## src/rtl/mips_defs.sv

```systemverilog
// Shared definitions for the MIPS core memory path: arbiter state encodings
// and the instruction value loaded into the fetch register on reset.
package mips_defs;

    typedef enum logic [2:0] {
        S_IDLE,
        S_FETCH,
        S_EXEC,
        S_DATA,
        S_COMMIT,
        S_ERROR
    } state_t;

    localparam logic [31:0] NOP_INSTR = 32'h0;

    // An instruction needs a data phase when it decodes as a load or a store.
    function automatic logic mem_access(input logic rd, input logic wr);
        return rd | wr;
    endfunction

endpackage

```

## src/rtl/mod_bus_timeout.sv

```systemverilog
// Counts consecutive cycles a bus request waits for its acknowledge and
// flags expiry on the cycle the count reaches TIMEOUT_CYCLES (0 disables).
module mod_bus_timeout #(
    parameter int TIMEOUT_CYCLES = 255
) (
    input  logic clk,
    input  logic reset,
    input  logic i_req,
    input  logic i_ack,
    input  logic i_clear,
    output logic o_expire
);

    localparam int CNT_W = (TIMEOUT_CYCLES < 2) ? 1 : $clog2(TIMEOUT_CYCLES + 1);
    localparam logic [CNT_W-1:0] LAST_COUNT =
        (TIMEOUT_CYCLES == 0) ? '0 : CNT_W'(TIMEOUT_CYCLES - 1);

    logic [CNT_W-1:0] r_count;
    logic             w_waiting;

    assign w_waiting = i_req && !i_ack && (TIMEOUT_CYCLES != 0);

    // NOTE: sequential state is updated with <= so every flop samples the
    // pre-edge values of its inputs, independent of block ordering.
    always_ff @(posedge clk or posedge reset) begin
        if (reset) begin
            r_count <= '0;
        end else if (!w_waiting || i_clear) begin
            r_count <= '0;
        end else begin
            r_count <= r_count + CNT_W'(1);
        end
    end

    // Fires during the unacknowledged cycle that would make the count hit the limit.
    assign o_expire = w_waiting && (r_count == LAST_COUNT);

endmodule

```

## src/rtl/mod_mem_arbiter.sv

```systemverilog
// Shares one single-port memory between instruction fetch and load/store,
// sequencing fetch -> exec -> optional data -> commit and stalling the core.
module mod_mem_arbiter
    import mips_defs::*;
#(
    parameter int ADDR_W         = 32,
    parameter int DATA_W         = 32,
    parameter int TIMEOUT_CYCLES = 255
) (
    input  logic              clk,
    input  logic              reset,
    input  logic [ADDR_W-1:0] core_pc,
    input  logic [ADDR_W-1:0] core_data_address,
    input  logic              core_mem_read,
    input  logic              core_mem_write,
    input  logic [DATA_W-1:0] core_wdata,
    output logic [DATA_W-1:0] instruction,
    output logic [DATA_W-1:0] data,
    output logic              hold,
    output logic              core_commit,
    output logic              mem_req,
    output logic              mem_we,
    output logic [ADDR_W-1:0] mem_addr,
    output logic [DATA_W-1:0] mem_wdata,
    input  logic [DATA_W-1:0] mem_rdata,
    input  logic              mem_ack,
    output logic              bus_error
);

    state_t            r_state;
    state_t            w_next_state;
    logic [DATA_W-1:0] r_instruction;
    logic [DATA_W-1:0] r_data;
    logic              r_bus_error;
    logic              w_req_state;
    logic              w_expire;
    logic              w_state_change;
    logic              w_access;
    logic              w_capture_instr;
    logic              w_capture_data;

    assign w_access       = mem_access(core_mem_read, core_mem_write);
    assign w_req_state    = (r_state == S_FETCH) || (r_state == S_DATA);
    assign w_state_change = (w_next_state != r_state);

    mod_bus_timeout #(
        .TIMEOUT_CYCLES (TIMEOUT_CYCLES)
    ) u_bus_timeout (
        .clk      (clk),
        .reset    (reset),
        .i_req    (w_req_state),
        .i_ack    (mem_ack),
        .i_clear  (w_state_change),
        .o_expire (w_expire)
    );

    always_ff @(posedge clk or posedge reset) begin
        if (reset) begin
            r_state <= S_IDLE;
        end else begin
            r_state <= w_next_state;
        end
    end

    always_comb begin
        // NOTE: every output gets a default before the case so no path
        // leaves a signal unassigned, which would infer a latch.
        w_next_state    = r_state;
        hold            = 1'b1;
        core_commit     = 1'b0;
        mem_req         = 1'b0;
        mem_we          = 1'b0;
        mem_addr        = core_pc;
        mem_wdata       = core_wdata;
        w_capture_instr = 1'b0;
        w_capture_data  = 1'b0;

        case (r_state)
            S_IDLE: begin
                w_next_state = S_FETCH;
            end
            S_FETCH: begin
                mem_req = 1'b1;
                if (w_expire) begin
                    w_next_state = S_ERROR;
                end else if (mem_ack) begin
                    w_capture_instr = 1'b1;
                    w_next_state    = S_EXEC;
                end
            end
            S_EXEC: begin
                if (!w_access) begin
                    hold         = 1'b0;
                    core_commit  = 1'b1;
                    w_next_state = S_FETCH;
                end else begin
                    w_next_state = S_DATA;
                end
            end
            S_DATA: begin
                // A store takes priority when the core flags both read and write.
                mem_req  = 1'b1;
                mem_we   = core_mem_write;
                mem_addr = core_data_address;
                if (w_expire) begin
                    w_next_state = S_ERROR;
                end else if (mem_ack) begin
                    w_capture_data = !core_mem_write;
                    w_next_state   = S_COMMIT;
                end
            end
            S_COMMIT: begin
                hold         = 1'b0;
                core_commit  = 1'b1;
                w_next_state = S_FETCH;
            end
            S_ERROR: begin
                w_next_state = S_ERROR;
            end
            default: begin
                w_next_state = S_IDLE;
            end
        endcase
    end

    always_ff @(posedge clk or posedge reset) begin
        if (reset) begin
            r_instruction <= DATA_W'(NOP_INSTR);
            r_data        <= '0;
            r_bus_error   <= 1'b0;
        end else begin
            if (w_capture_instr) begin
                r_instruction <= mem_rdata;
            end
            if (w_capture_data) begin
                r_data <= mem_rdata;
            end
            if (w_expire) begin
                r_bus_error <= 1'b1;
            end
        end
    end

    assign instruction = r_instruction;
    assign data        = r_data;
    assign bus_error   = r_bus_error;

endmodule

```

## config.mk

```make
export PLATFORM = ihp-sg13g2
export DESIGN_NAME = mod_mem_arbiter
export DESIGN_NICKNAME = d
export VERILOG_FILES = /design/src/rtl/mips_defs.sv /design/src/rtl/mod_bus_timeout.sv /design/src/rtl/mod_mem_arbiter.sv
export SDC_FILE = /design/constraint.sdc
export NUM_CORES = 1
export LEC_CHECK = 0
export ABC_AREA = 1
export BUFFER_PORTS_ARGS = -buffer_cell sg13g2_buf_4
export CAP_MARGIN = 20
export CORE_MARGIN = 24
export CORE_UTILIZATION = 44
export CTS_CLUSTER_SIZE = 8
export DETAILED_ROUTE_END_ITERATION = 16
export GPL_ROUTABILITY_DRIVEN = 0
export PLACE_DENSITY_LB_ADDON = 0.12
export SLEW_MARGIN = 25
export SYNTH_ARGS = -nofsm -noshare
export SYNTH_HDL_FRONTEND = slang
export SYNTH_SLANG_ARGS = --single-unit
```

## constraint.sdc

```tcl
create_clock -name clk -period 2.9 [get_ports clk]
set_clock_uncertainty 0.2 [all_clocks]
set_input_delay 0.58 -clock clk [delete_from_list [all_inputs] [get_ports clk]]
set_output_delay 0.58 -clock clk [all_outputs]
set_load 0.02 [all_outputs]
```

## ihp-sg13g2_excerpts/config.mk

```make
# Some lines of ihp-sg13g2/config.mk
# The design's config.mk overrides what is set with ?=.
export DONT_USE_CELLS += \
sg13g2_lgcp_1 \
sg13g2_sighold \
sg13g2_slgcp_1 \
sg13g2_dfrbp_2
export CORE_MARGIN ?= 17.5
export PLACE_DENSITY ?= 0.65
export MIN_ROUTING_LAYER    ?= Metal2
export MAX_ROUTING_LAYER    ?= Metal5
```

## ihp-sg13g2_excerpts/tech.lef

```lef
# Some lines of ihp-sg13g2/lef/sg13g2_tech.lef
LAYER Metal2
  TYPE ROUTING ;
  DIRECTION VERTICAL ;
  PITCH 0.48 ;
  WIDTH 0.20 ;
END Metal2
LAYER Metal3
  TYPE ROUTING ;
  DIRECTION HORIZONTAL ;
  PITCH 0.42 ;
  WIDTH 0.20 ;
END Metal3
LAYER Metal4
  TYPE ROUTING ;
  DIRECTION VERTICAL ;
  PITCH 0.48 ;
  WIDTH 0.20 ;
END Metal4
LAYER Metal5
  TYPE ROUTING ;
  DIRECTION HORIZONTAL ;
  PITCH 0.42 ;
  WIDTH 0.20 ;
END Metal5
# Some lines of ihp-sg13g2/lef/sg13g2_stdcell.lef
SITE CoreSite
  CLASS CORE ;
  SIZE 0.48 BY 3.78 ;
END CoreSite
```

## ihp-sg13g2_excerpts/setRC.tcl

```tcl
# Some lines of ihp-sg13g2/setRC.tcl
# Resistance in kohm and capacitance in pF, per um of wire. Final timing uses extracted values instead.
set_layer_rc -layer Metal2 -resistance 2.53519E-03 -capacitance 1.69121E-04
set_layer_rc -layer Metal3 -resistance 1.54329E-03 -capacitance 1.82832E-04
set_layer_rc -layer Metal4 -resistance 6.31424E-04 -capacitance 1.66454E-04
set_layer_rc -layer Metal5 -resistance 6.84051E-04 -capacitance 8.57431E-05
set_wire_rc -signal -resistance 2.07259E-03 -capacitance 1.73072E-04
set_wire_rc -clock -resistance 2.48603E-03 -capacitance 1.44812E-04
```

## ihp-sg13g2_excerpts/cells.lib

```liberty
/* Excerpt of the cell library that the flow read, with its values unchanged. Cells: for some kinds
   of gate, the type with the most total area after synthesis of run 1. It also covers part of the
   worst setup path after layout of run 1. Some of that path's arcs have their delay table, with
   only the index points near the path's slews and loads. Where several tables fit an arc's edges,
   the slowest sets its delay; tables that set no delay on this path are left out. The other tables
   are samples, cut to their first index points. Everything else is left out. */
/* ihp-sg13g2/lib/sg13g2_stdcell_typ_1p20V_25C.lib */
library (sg13g2_stdcell_typ_1p20V_25C) {
  delay_model : table_lookup;
  capacitive_load_unit (1,pf);
  leakage_power_unit : "1pW";
  time_unit : "1ns";
  voltage_unit : "1V";
  nom_temperature : 25;
  nom_voltage : 1.2;
  operating_conditions (sg13g2_stdcell_typ_1p20V_25C) {
    process : 1;
    temperature : 25;
    voltage : 1.2;
  }
  power_lut_template (POWER_7x7ds1) {
    variable_1 : input_transition_time;
    variable_2 : total_output_net_capacitance;
  }
  lu_table_template (TIMING_DELAY_7x7ds1) {
    variable_1 : input_net_transition;
    variable_2 : total_output_net_capacitance;
  }
  power_lut_template (passive_POWER_7x1ds1) {
    variable_1 : input_transition_time;
  }
  cell (sg13g2_buf_4) {
    area : 14.5152;
    pin (X) {
      direction : "output";
      function : "A";
      timing () {
        related_pin : "A";
        timing_sense : positive_unate;
        timing_type : combinational;
        cell_rise (TIMING_DELAY_7x7ds1) {
          index_1 ("0.0186, 0.0966, 0.174");
          index_2 ("0.001, 0.0936, 0.156");
          values ( \
            "0.0708627, 0.146472, 0.190494", \
            "0.112562, 0.189354, 0.233147", \
            "0.142069, 0.221334, 0.264958" \
          );
        }
      }
    }
    pin (A) {
      direction : "input";
      capacitance : 0.00370215;
    }
  }
  cell (sg13g2_dfrbpq_1) {
    area : 48.9888;
    cell_leakage_power : 510.516;
    pin (Q) {
      direction : "output";
      function : "IQ";
      timing () {
        related_pin : "CLK";
        timing_sense : non_unate;
        timing_type : rising_edge;
        cell_rise (TIMING_DELAY_7x7ds1) {
          index_1 ("0.0186, 0.0966");
          index_2 ("0.001, 0.0234, 0.039");
          values ( \
            "0.156312, 0.221556, 0.264872", \
            "0.193883, 0.259702, 0.303134" \
          );
        }
      }
    }
    pin (CLK) {
      direction : "input";
      capacitance : 0.00276968;
      internal_power () {
        rise_power (passive_POWER_7x1ds1) {
          index_1 ("0.0186, 0.0966");
          values ( \
            "0.0110468, 0.0106605" \
          );
        }
      }
    }
    pin (D) {
      direction : "input";
      capacitance : 0.00141962;
    }
    pin (RESET_B) {
      direction : "input";
      capacitance : 0.00508666;
    }
    ff (IQ,IQN) {
      clear : "RESET_B'";
      clocked_on : "CLK";
      next_state : "D";
    }
  }
  cell (sg13g2_inv_2) {
    area : 7.2576;
    pin (Y) {
      direction : "output";
      function : "!(A)";
      timing () {
        related_pin : "A";
        timing_sense : negative_unate;
        timing_type : combinational;
        cell_fall (TIMING_DELAY_7x7ds1) {
          index_1 ("0.0186, 0.0966");
          index_2 ("0.001, 0.0468, 0.078");
          values ( \
            "0.0173028, 0.0716669, 0.106156", \
            "0.0342181, 0.117249, 0.15504" \
          );
        }
      }
    }
    pin (A) {
      direction : "input";
      capacitance : 0.00567488;
    }
  }
  cell (sg13g2_mux2_1) {
    area : 18.144;
    cell_leakage_power : 246.339;
    pin (X) {
      direction : "output";
      function : "(!S*A0)+(S*A1)";
      timing () {
        related_pin : "S";
        timing_sense : negative_unate;
        timing_type : combinational;
        when : "(A0 * !A1)";
        cell_rise (TIMING_DELAY_7x7ds1) {
          index_1 ("0.0966, 0.174");
          index_2 ("0.001, 0.0234");
          values ( \
            "0.148863, 0.218209", \
            "0.169573, 0.238893" \
          );
        }
      }
    }
    pin (A0) {
      direction : "input";
      capacitance : 0.00278055;
    }
    pin (A1) {
      direction : "input";
      capacitance : 0.00288461;
    }
    pin (S) {
      direction : "input";
      capacitance : 0.00505031;
    }
  }
  cell (sg13g2_nor2_2) {
    area : 10.8864;
    pin (Y) {
      direction : "output";
      function : "!(A+B)";
      timing () {
        related_pin : "B";
        timing_sense : negative_unate;
        timing_type : combinational;
        cell_rise (TIMING_DELAY_7x7ds1) {
          index_1 ("0.0186, 0.0966");
          index_2 ("0.001, 0.0234");
          values ( \
            "0.0310609, 0.0993172", \
            "0.0515849, 0.133242" \
          );
        }
      }
    }
    pin (A) {
      direction : "input";
      capacitance : 0.00580332;
    }
    pin (B) {
      direction : "input";
      capacitance : 0.00560432;
    }
  }
  cell (sg13g2_o21ai_1) {
    area : 9.072;
    cell_leakage_power : 126.64;
    pin (Y) {
      direction : "output";
      function : "!((A1+A2)*B1)";
      internal_power () {
        related_pin : "B1";
        rise_power (POWER_7x7ds1) {
          index_1 ("0.0186, 0.0966");
          index_2 ("0.001, 0.0234");
          values ( \
            "0.00172614, 0.00224959", \
            "0.00156982, 0.00200902" \
          );
        }
      }
    }
    pin (A1) {
      direction : "input";
      capacitance : 0.00337155;
    }
    pin (A2) {
      direction : "input";
      capacitance : 0.0033406;
    }
    pin (B1) {
      direction : "input";
      capacitance : 0.00320963;
    }
  }
}
```

[Use of the excerpt's cells after synthesis of run 1]
Instances and area
  dfrbpq_1: number 76, total area 3723.1 um^2
  o21ai_1: number 65, total area 589.7 um^2
  mux2_1: number 32, total area 580.6 um^2
  nor2_2: number 2, total area 21.8 um^2
  buf_4: number 1, total area 14.5 um^2
  inv_2: number 1, total area 7.3 um^2
  types not in the excerpt (18): number 207, total area 1705.5 um^2
  total: number 384, total area 6642.4 um^2

[Slew, load and delay along the final worst setup path of run 1]
Loads are pin plus wire capacitance. Wire resistance can move a delay away from a plain table lookup.
Launch
  kind: register to output
  launch clock arrival: 0.3284 ns
Arcs
  dfrbpq_1: timing arc CLK -> Q, edge in and out rise -> rise, wire delay to the input 0.0000 ns, input transition 0.0321 ns, fanout 3, load capacitance 0.0145 pF, arc delay 0.2021 ns, arrival at the output 0.5306 ns
  inv_2: timing arc A -> Y, edge in and out rise -> fall, wire delay to the input 0.0001 ns, input transition 0.0673 ns, fanout 2, load capacitance 0.0113 pF, arc delay 0.0441 ns, arrival at the output 0.5748 ns
  nor2_2: timing arc B -> Y, edge in and out fall -> rise, wire delay to the input 0.0001 ns, input transition 0.0306 ns, fanout 5, load capacitance 0.0231 pF, arc delay 0.1034 ns, arrival at the output 0.6783 ns
  nand2_2: timing arc A -> Y, edge in and out rise -> fall, wire delay to the input 0.0001 ns, input transition 0.1112 ns, fanout 4, load capacitance 0.0165 pF, arc delay 0.0934 ns, arrival at the output 0.7718 ns
  buf_1: timing arc A -> X, edge in and out fall -> fall, wire delay to the input 0.0001 ns, input transition 0.0727 ns, fanout 6, load capacitance 0.0270 pF, arc delay 0.1393 ns, arrival at the output 0.9112 ns
  buf_1: timing arc A -> X, edge in and out fall -> fall, wire delay to the input 0.0005 ns, input transition 0.0898 ns, fanout 8, load capacitance 0.0535 pF, arc delay 0.2053 ns, arrival at the output 1.1170 ns
  mux2_1: timing arc S -> X, edge in and out fall -> rise, wire delay to the input 0.0013 ns, input transition 0.1699 ns, fanout 1, load capacitance 0.0079 pF, arc delay 0.1899 ns, arrival at the output 1.3082 ns
  buf_4: timing arc A -> X, edge in and out rise -> rise, wire delay to the input 0.0001 ns, input transition 0.0487 ns, fanout 1, load capacitance 0.0242 pF, arc delay 0.1058 ns, arrival at the output 1.4142 ns
At the end point
  data arrival time: 1.4145 ns
  data required time: 2.1200 ns
  setup slack: 0.7055 ns

==> flow_metrics.tcl, run 1 <==
set metrics [dict create \
    outcome "complete, but fails checks" \
    violations "fanout limit" \
    layout-drive-gt1-share_pct 37.84 \
    syn_avg_cell_area_um2 17.30 \
    dieArea_um2 29200 \
    rows 31 \
    synth_nets 517 \
    antenna_left 0 \
    detail_route.vias_per_cell 5.306 \
    synthFlopType "dfrbpq_1" \
    multi_input_area_um2 2099 \
    cts.repair.resized 0 \
    htreeDepth 4 \
    n_antenna_cell 0 \
    hp-class "flip-flop to flip-flop" \
    fin_crit_ns 2.195 \
    max-cap-violations 0 \
    setup_violations 0 \
    clk_pin_slew_worst_paths_ns 0.03 \
    grt_setup_unrepaired "no" \
    drv_fanout 1 \
    ys_seq_area_share_pct 56.05 \
    synth_compound_area_share_pct 9.341 \
    synth_xor_area_share_pct 0.4370 \
    hp-start "bus_error" \
    endpoint_kind "output port" \
    fp.dieH_um 170.9 \
    synth_top_area_cell "dfrbpq_1" \
    cts_buffer_depth 2 \
    r2r-end "instruction[9]" \
    wirelength_um 17480 \
    cp_data_arrival_time_ns 1.41 \
    fin_crit_sh_pct 75.67 \
    combPwrFrac_pct 37.0 \
    crit_path_max_fanout 8 \
    yosys-top-cells-area "dfrbpq_1, o21ai_1, mux2_1, nand2_1, buf_1" \
    clock_latency_ns 0.33 \
    cts_tree "done" \
    yosysWarnings 1 \
    start_util_pct 46.31 \
    synth_top_cell_area_share_pct 56.05 \
    grt_pass1_vias 3318 \
    worst_pin_slew_ns 0.3481 \
    required_ns 2.12 \
    post-cts-setup-buffer-count 0 \
    cts_hold_buf 0 \
    vdd_drop_max_v 0.006967 \
    clock.fmax_ghz 0.4557 \
    start_kind "flip-flop" \
    taps 0 \
    cts_sinks 76 \
    power.leakage_nw 390.8 \
    hold_depth 1 \
    r2r_slack_ns 1.29 \
    reg2reg_depth 7 \
    io_buffers 201 \
    r2r-start "r_state[0]" \
    hpwlAfterDp_um 15160 \
    power_density_nw_per_um2 477.9 \
    dpl_cell_area_um2 9239 \
    wl_per_cell_um 29.52 \
    clkPwrFrac_pct 14.9 \
    min_delay_worst_endpoint "bus_error" \
    ys_seq_elements 76 \
    die_x_um 170.9 \
    seqPwrFrac_pct 48.2 \
    drc 0 \
    grt_max_degree 17 \
    synthSimpleGateAreaFrac_pct 13.08 \
    grt_pass1_wl_um 25110 \
    cts_root_buffer "buf_4" \
    slew_violations 0 \
    syn_to_final_growth_pct 45.32 \
    antenna_found_initial 0 \
    fin_setup_tns_ns 0 \
    swShare_pct 28.12 \
    vias 3141 \
    worstSetupPathType "flip-flop to output port" \
    p_int_mw 3.315 \
    p_switching_mw 1.297 \
    layout.nets 723 \
    track_usage_pct 7.998 \
    fillers 654 \
    synth.area.mux_share_pct 8.741 \
    syn_inst 384 \
    syn_area_um2 6643 \
    drt_iter0_drc 143 \
    pin_count 266 \
    regArea_um2 3723 \
    maxSlewHeadroom_pct 86.12 \
    first_pass_iters 4 \
    grt_overflow 0 \
    synth_comb_area_leader "simple AND/OR/NAND/NOR gates" \
    synth.distinct_cells 24 \
    core_um2 14340 \
    fin_area_um2 9653 \
    yosys-top-cells-count "nand2_1, dfrbpq_1, o21ai_1, inv_1, buf_1" \
    final_hold_viol_count 0 \
    yosysMostFrequentCell "nand2_1" \
    cts_made_buffers 17 \
]
## cell type report
class	instances	share of cell area, %
multi-input cells	215	21.75
inverters	43	2.444
flip-flops and latches	76	38.57
clock inverters	4	0.2256
clock buffers	17	4.060
repair buffers	237	32.95
## power by group through the flow
stage          sequential, mW  combinational, mW  clock, mW
2_1_floorplan            2.43              0.646          0
5_1_grt                  2.26               1.84      0.743
4_1_cts                  2.23               1.73      0.700
3_5_place_dp             2.23               1.73          0
6_report                 2.22               1.70      0.686
3_3_place_gp             2.23               1.70          0
## how the worst max path moves through the flow
stage / startpoint / end
finish: r_state[0] / mem_addr[30]
global route: r_state[0] / mem_addr[30]
CTS: r_state[0] / mem_addr[30]
detailed placement: mem_ack / instruction[12]
global placement: mem_ack / instruction[2]
floorplan: reset / bus_error
## routing by layer
| layer | up-vias | GRT usage, % | wire length, µm |
|---|---|---|---|
| Metal1 | 1673 | - | - |
| Metal2 | 1430 | 17.28 | 7980 |
| Metal3 | 38 | 14.75 | 9292 |
| Metal4 | 0 | 0.1554 | 204 |
| Metal5 | - | 0 | 0 |
## critical path, cell delays in order, from the launching register on
cell,delay [ns]
dfrbpq_1,0.20
inv_2,0.04
nor2_2,0.10
nand2_2,0.09
buf_1,0.14
buf_1,0.21
mux2_1,0.19
buf_4,0.11
## placed cells by master (no fill, tap or decap)
cell type  Yosys  final
inv_1         42     46
buf_4          1    202
buf_8          3     16
nand3_1        4      4
a21oi_1        1      1
o21ai_1       65     65
inv_2          1      1
dfrbpq_1      76     76
xor2_1         1      1
mux2_1        32     32
nand2_1       79     79
nand2_2        2      2
xnor2_1        1      1
nand2b_1       3      3
nor2b_1        3      3
nand4_1        1      1
a22oi_1        2      2
nand3b_1       1      1
buf_2          7      1
nor2_1        14     14
nor3_1         4      4
nor2_2         2      2
buf_1         35     35
## flip-flops by register name (all words and copies together), names as in the netlist
signal                 cells
r_state                    3
data                      32
instruction               32
bus_error                  1
u_bus_timeout.r_count      8
## stage by stage
stage / utilization [%] / power (mW) / setup WS (ns) / instances / hold slack (ns)
2_1_floorplan: - / 3.076 / 0.5910 / 384 / 0.05573
3_3_place_gp: 64.41 / 3.933 / 1.038 / 571 / 0.07839
3_5_place_dp: 64.41 / 3.967 / 0.9913 / 571 / 0.07691
4_1_cts: 67.30 / 4.661 / 0.6858 / 592 / 0.08577
5_1_grt: 67.30 / 4.844 / 0.5764 / 592 / 0.1020
6_report: 67.30 / 4.613 / 0.7055 / 592 / 0.08104
## cells by family after synthesis
kind of cell | after synthesis
and+or+nand+nor | 113
buffers and inverters | 93
DFF | 76
AOI/OAI and AO/OA | 68
muxes | 32
xor gates and xnor gates | 2
(Power assumes the default switching activity.)
==> run 2, diff against run 1 <==
Settings changed: CORE_UTILIZATION 44 to 40.
Clock period 2.9 ns to 1.8 ns, I/O delays scaled along.
==> run 2 against run 1 <==
The flow still finishes with violations (fanout limit). Clock power is 62% higher. Wire length is 3.1% higher. Final cell count is 4.6% higher. Via count is 1.9% higher. Power is 64% higher. Register-to-register slack worse by 0.91 ns. Cell area is 4.8% higher. Core utilization is 4.3 points lower. Worst setup slack worse by 0.61 ns. Flip-flop and latch count stayed put. Largest cell class unchanged.
==> flow_metrics.tcl, run 2 (synthesis results as in run 1) <==
set metrics [dict create \
    dp_slack_ns 0.2579 \
    grt_pass1_wl_um 25390 \
    setup_slack_ns 0.09640 \
    start_util_pct 41.40 \
    drv_fanout 1 \
    max_stage_delay_ns 0.20 \
    setup_violations 0 \
    dpl_cell_area_um2 9321 \
    fin_crit_sh_pct 94.64 \
    vdd_drop_max_v 0.007746 \
    fin_setup_tns_ns 0 \
    drc 0 \
    cts_made_buffers 17 \
    violations "fanout limit" \
    hold_depth 3 \
    r2r-end "instruction[7]" \
    fin_crit_ns 1.704 \
    final_hold_viol_count 0 \
    grt_pass1_vias 3375 \
    metal4_length_um 191 \
    cts_tree "done" \
    worstSetupPathType "flip-flop to output port" \
    layout.nets 750 \
    htreeDepth 4 \
    timing.hold.ws_ns 0.01798 \
    crit_path_max_fanout 6 \
    route.metal3.wl_um 10000 \
    clk_pin_slew_worst_paths_ns 0.03 \
    syn_to_final_growth_pct 52.28 \
    cts_root_buffer "buf_4" \
    grt_setup_unrepaired "no" \
    maxSlewHeadroom_pct 90.61 \
    antenna_left 0 \
    taps 0 \
    placed_cells 578 \
    first_pass_iters 4 \
    cp_data_arrival_time_ns 1.14 \
    drt_iter0_drc 131 \
    cts_buffer_depth 2 \
    reg2reg_depth 7 \
    track_usage_pct 7.549 \
    hp-class "input port to flip-flop" \
    layout.cells.non_filler 619 \
    fp.dieH_um 176.9 \
    dieArea_um2 31280 \
    required_ns 1.24 \
    n_antenna_cell 0 \
    crit_chain "inv_2 -> nor2_2 -> nand2_2 -> buf_8 -> buf_4 -> mux2_1 -> buf_4" \
    final_util_pct 63.04 \
    cts_sinks 76 \
    max-cap-violations 0 \
    hp-start "mem_rdata[10]" \
    layout_common_cells "buf_4, nand2_1, dfrbpq_1, o21ai_1, inv_1" \
    layout_commonest_cell "buf_4" \
    start_kind "flip-flop" \
    cpMaxStageDelayCell "dfrbpq_2" \
    crit_top_cell "buf_4" \
    finalPower_mw 7.577 \
    grt_overflow 0 \
    power.leakage_nw 468.2 \
    r2r_slack_ns 0.38 \
    min_delay_worst_endpoint "data[10]" \
    detail_route.vias_per_cell 5.170 \
    wirelength_um 18030 \
    pin_count 266 \
    hpwlAfterDp_um 15400 \
    antenna_found_initial 0 \
    outcome "complete, but fails checks" \
    metal2Wirelength_um 7799 \
    die_x_um 176.9 \
    rows 33 \
    r2r-start "r_state[0]" \
    grt_max_degree 17 \
    core_um2 16050 \
    clock.fmax_ghz 0.5870 \
    endpoint_kind "output port" \
    slew_violations 0 \
    power_density_nw_per_um2 749.1 \
    layout-drive-gt1-share_pct 38.61 \
    clock_latency_ns 0.33 \
    cpLargestDelayFamily "buffers and inverters" \
    path_buf_inv 4 \
    wl_per_cell_um 29.12 \
    fin_area_um2 10120 \
    io_buffers 201 \
    worst_pin_slew_ns 0.2354 \
    vias 3200 \
]
## run 2: cell count changes in the layout (fill, tap and decap cells not counted), sizes merged
cell / change
buf: +10
dlygate4sd3: +17
## run 2: how the worst max path moves through the flow
stage          startpoint            to  slack, ns  cells past startpoint
2_1_floorplan       reset     bus_error       0.37                      1
4_1_cts        r_state[0]  mem_addr[12]       0.06                      6
3_5_place_dp   r_state[0]  mem_addr[12]       0.26                      6
6_report       r_state[0]  mem_addr[27]        0.1                      7
5_1_grt        r_state[0]  mem_addr[27]       0.01                      7
3_3_place_gp   r_state[0]  mem_addr[13]       0.31                      6
## run 2: report_power, final
group / switching [mW] / internal (mW)
combinational: 1.40 / 1.49
clock: 0.436 / 0.675
sequential: 0.279 / 3.30
total: 2.11 / 5.46
## run 2: what timing repair did
item	4_1_cts	5_1_grt
gates resized for setup	9	4
hold endpoints to repair	1	23
setup buffers	2	1
hold buffers	1	16
pin swaps	2	0
setup endpoints to repair	29	28
## run 2: worst reg2reg max path, stage delays in order, from the launching register on
cell and delay (ns):
dfrbpq_2 0.20, inv_2 0.04, nor2_2 0.07, buf_1 0.13, nand3_1 0.15, buf_1 0.21
buf_1 0.17, o21ai_1 0.11
## run 2: per-layer routing
metal   global-route usage (%)  part of all wire, %  vias to the layer above
Metal1                       -                    -                     1730
Metal2                   15.09                   43                     1427
Metal3                   14.76                   55                       39
Metal4                  0.3035                  1.1                        4
Metal5                       0                 0.17                        -
## run 2: cell type report
| class | count | area (µm²) |
|---|---|---|
| fillers | 793 | 5931 |
| flip-flops and latches | 76 | 3725 |
| repair buffers | 264 | 3640 |
| multi-input cells | 215 | 2099 |
| clock buffers | 17 | 391.9 |
| inverters | 43 | 237.7 |
| clock inverters | 4 | 21.77 |
==> run 3, diff against run 2 <==
Settings changed: ABC_AREA 1 to 0, CELL_PAD_IN_SITES_DETAIL_PLACEMENT set to 0, CELL_PAD_IN_SITES_GLOBAL_PLACEMENT set to 2, CORE_UTILIZATION 40 to 24.
==> run 3 against run 2 <==
The run still ends with fanout limit unresolved. Via count fell by 14%. Non-clock buffer count fell by 23. Register-to-register slack improved by 0.04 ns. Global-route usage fell by 1.9 points. Cell area rose by 0.50%. Critical path type unchanged. Critical endpoint is now mem_addr[12]. Largest cell class unchanged. Largest power group unchanged.
==> flow_metrics.tcl, run 3 <==
set metrics [dict create \
    outcome "complete, but fails checks" \
    violations "fanout limit" \
    wirelength_um 18910 \
    fp.dieH_um 212.3 \
    synth_top_area_cell "dfrbpq_1" \
    synth_nets 413 \
    power.leakage_nw 1092 \
    syn_area_um2 6479 \
    r2r-start "r_state[0]" \
    syn_to_final_growth_pct 56.90 \
    drc 0 \
    track_usage_pct 5.622 \
    first_pass_iters 4 \
    max-cap-violations 0 \
    grt_max_degree 17 \
    cts_made_buffers 17 \
    hp-class "input port to flip-flop" \
    synth_top_cell_area_share_pct 57.46 \
    fin_crit_sh_pct 95.68 \
    drv_fanout 1 \
    start_util_pct 24.86 \
    regArea_um2 3725 \
    n_antenna_cell 0 \
    grt_setup_unrepaired "yes" \
    syn_avg_cell_area_um2 23.14 \
    grt_pass1_wl_um 26700 \
    ys_seq_area_share_pct 57.46 \
    maxSlewHeadroom_pct 90.10 \
    dpl_cell_area_um2 9306 \
    fin_crit_ns 1.722 \
    taps 0 \
    yosys-top-cells-count "mux2_1, dfrbpq_1, buf_1, a21oi_1, nor2_1" \
    worstSetupPathType "flip-flop to output port" \
    htreeDepth 4 \
    r2r-end "data[5]" \
    drt_iter0_drc 85 \
    yosysMostFrequentCell "mux2_1" \
    cts_hold_buf 0 \
    hold_depth 2 \
    wl_per_cell_um 37.89 \
    clock_latency_ns 0.29 \
    cts_buffer_depth 2 \
    grt_overflow 0 \
    cp_data_arrival_time_ns 1.16 \
    layout_common_cells "buf_4, mux2_1, dfrbpq_1, buf_1, buf_16" \
    multi_input_area_um2 2332 \
    layout.nets 630 \
    vdd_drop_max_v 0.01077 \
    dieArea_um2 45070 \
    hpwlAfterDp_um 15900 \
    clk_pin_slew_worst_paths_ns 0.03 \
    power_density_nw_per_um2 850.5 \
    antenna_found_initial 0 \
    final_util_pct 39.01 \
    final_hold_viol_count 0 \
    grt_pass1_vias 3188 \
    cts_tree "done" \
    finalPower_mw 8.646 \
    die_x_um 212.3 \
    yosysWarnings 1 \
    required_ns 1.24 \
    synth.distinct_cells 30 \
    rows 42 \
    crit_path_max_fanout 8 \
    pin_count 266 \
    layout_commonest_cell "buf_4" \
    fillers 1585 \
    endpoint_kind "output port" \
    detail_route.vias_per_cell 5.519 \
    antenna_left 0 \
    fin_area_um2 10170 \
    yosys-top-cells-area "dfrbpq_1, mux2_1, buf_1, buf_8, a21oi_1" \
    vias 2754 \
    slew_violations 0 \
    min_delay_worst_endpoint "instruction[22]" \
    io_buffers 201 \
    layout-drive-gt1-share_pct 48.50 \
    setup_violations 0 \
    hp-start "mem_rdata[22]" \
    cts_sinks 76 \
    core_um2 26060 \
    r2r_slack_ns 0.42 \
    ys_seq_elements 76 \
    syn_inst 280 \
    reg2reg_depth 5 \
    clock.fmax_ghz 0.5807 \
    worst_pin_slew_ns 0.2482 \
    cts_root_buffer "buf_8" \
    synthFlopType "dfrbpq_1" \
    start_kind "flip-flop" \
]
[run 3: cell count changes after synthesis, moves of 4 or more]
cell	before	now
a21oi_1	1	7
and3_1	0	4
buf_16	4	0
buf_2	7	3
inv_1	42	6
mux2_1	32	94
nand2_1	79	3
nor2_1	14	7
o21ai_1	65	5
[run 3: how the worst max path moves through the flow]
stage                     slack (ns)      endpoint        from
after global routing          -0.005  mem_addr[26]  r_state[1]
after detailed placement        0.16  mem_addr[12]  r_state[1]
after global placement          0.19  mem_addr[13]  r_state[1]
after CTS                      0.002  mem_addr[12]  r_state[1]
after floorplan                 0.37     bus_error       reset
final                           0.08  mem_addr[12]  r_state[1]
[run 3: per-layer routing]
metal	wire length, µm	global-route usage, %
Metal2	7621	10.69
Metal3	10990	11.38
Metal4	296	0.2819
Metal5	0	0
[run 3: final cells by class]
class	count	share of cell area, %
clock buffer	17	7.371
sequential	76	36.64
multi-input combinational	154	22.93
timing repair buffer	241	32.43
inverter	7	0.4105
clock inverter	4	0.2142
[run 3: cells by family after synthesis]
logic type,count (synthesis),synth area share [%]
xor gates and xnor gates,2,0.4481
AOI/OAI and AO/OA,15,2.183
and+or+nand+nor,41,6.357
muxes,96,26.94
DFF,76,57.46
buffers and inverters,50,6.609
[run 3: repair_timing]
action,4_1_cts,5_1_grt
endpoints found under the setup margin,28,26
resized for setup,7,1
setup buffers,1,6
pin swaps,0,1
[run 3: per-stage QoR]
stage | setup TNS, ns | hold WS [ns] | setup WS (ns) | cells
2_1_floorplan | 0 | 0.08323 | 0.3714 | 280
3_3_place_gp | 0 | 0.09981 | 0.1947 | 470
3_5_place_dp | 0 | 0.1034 | 0.1629 | 471
4_1_cts | 0 | 0.03393 | 0.001623 | 493
5_1_grt | -0.01394 | 0.03128 | -0.004869 | 499
6_report | 0 | 0.06042 | 0.07780 | 499
[run 3: worst max-delay path, stage by stage (launching register included)]
cell      delay (ns)
dfrbpq_2        0.20
inv_2           0.05
nor2_2          0.08
nand2_2         0.09
buf_8           0.10
buf_4           0.10
mux2_1          0.14
buf_4           0.10
[run 3: report_power, final]
| part | total [mW] | switching (mW) | internal [mW] |
|---|---|---|---|
| combinational | 3.13 | 1.34 | 1.79 |
| clock | 1.90 | 0.567 | 1.33 |
| sequential | 3.62 | 0.290 | 3.33 |
| total | 8.65 | 2.20 | 6.45 |
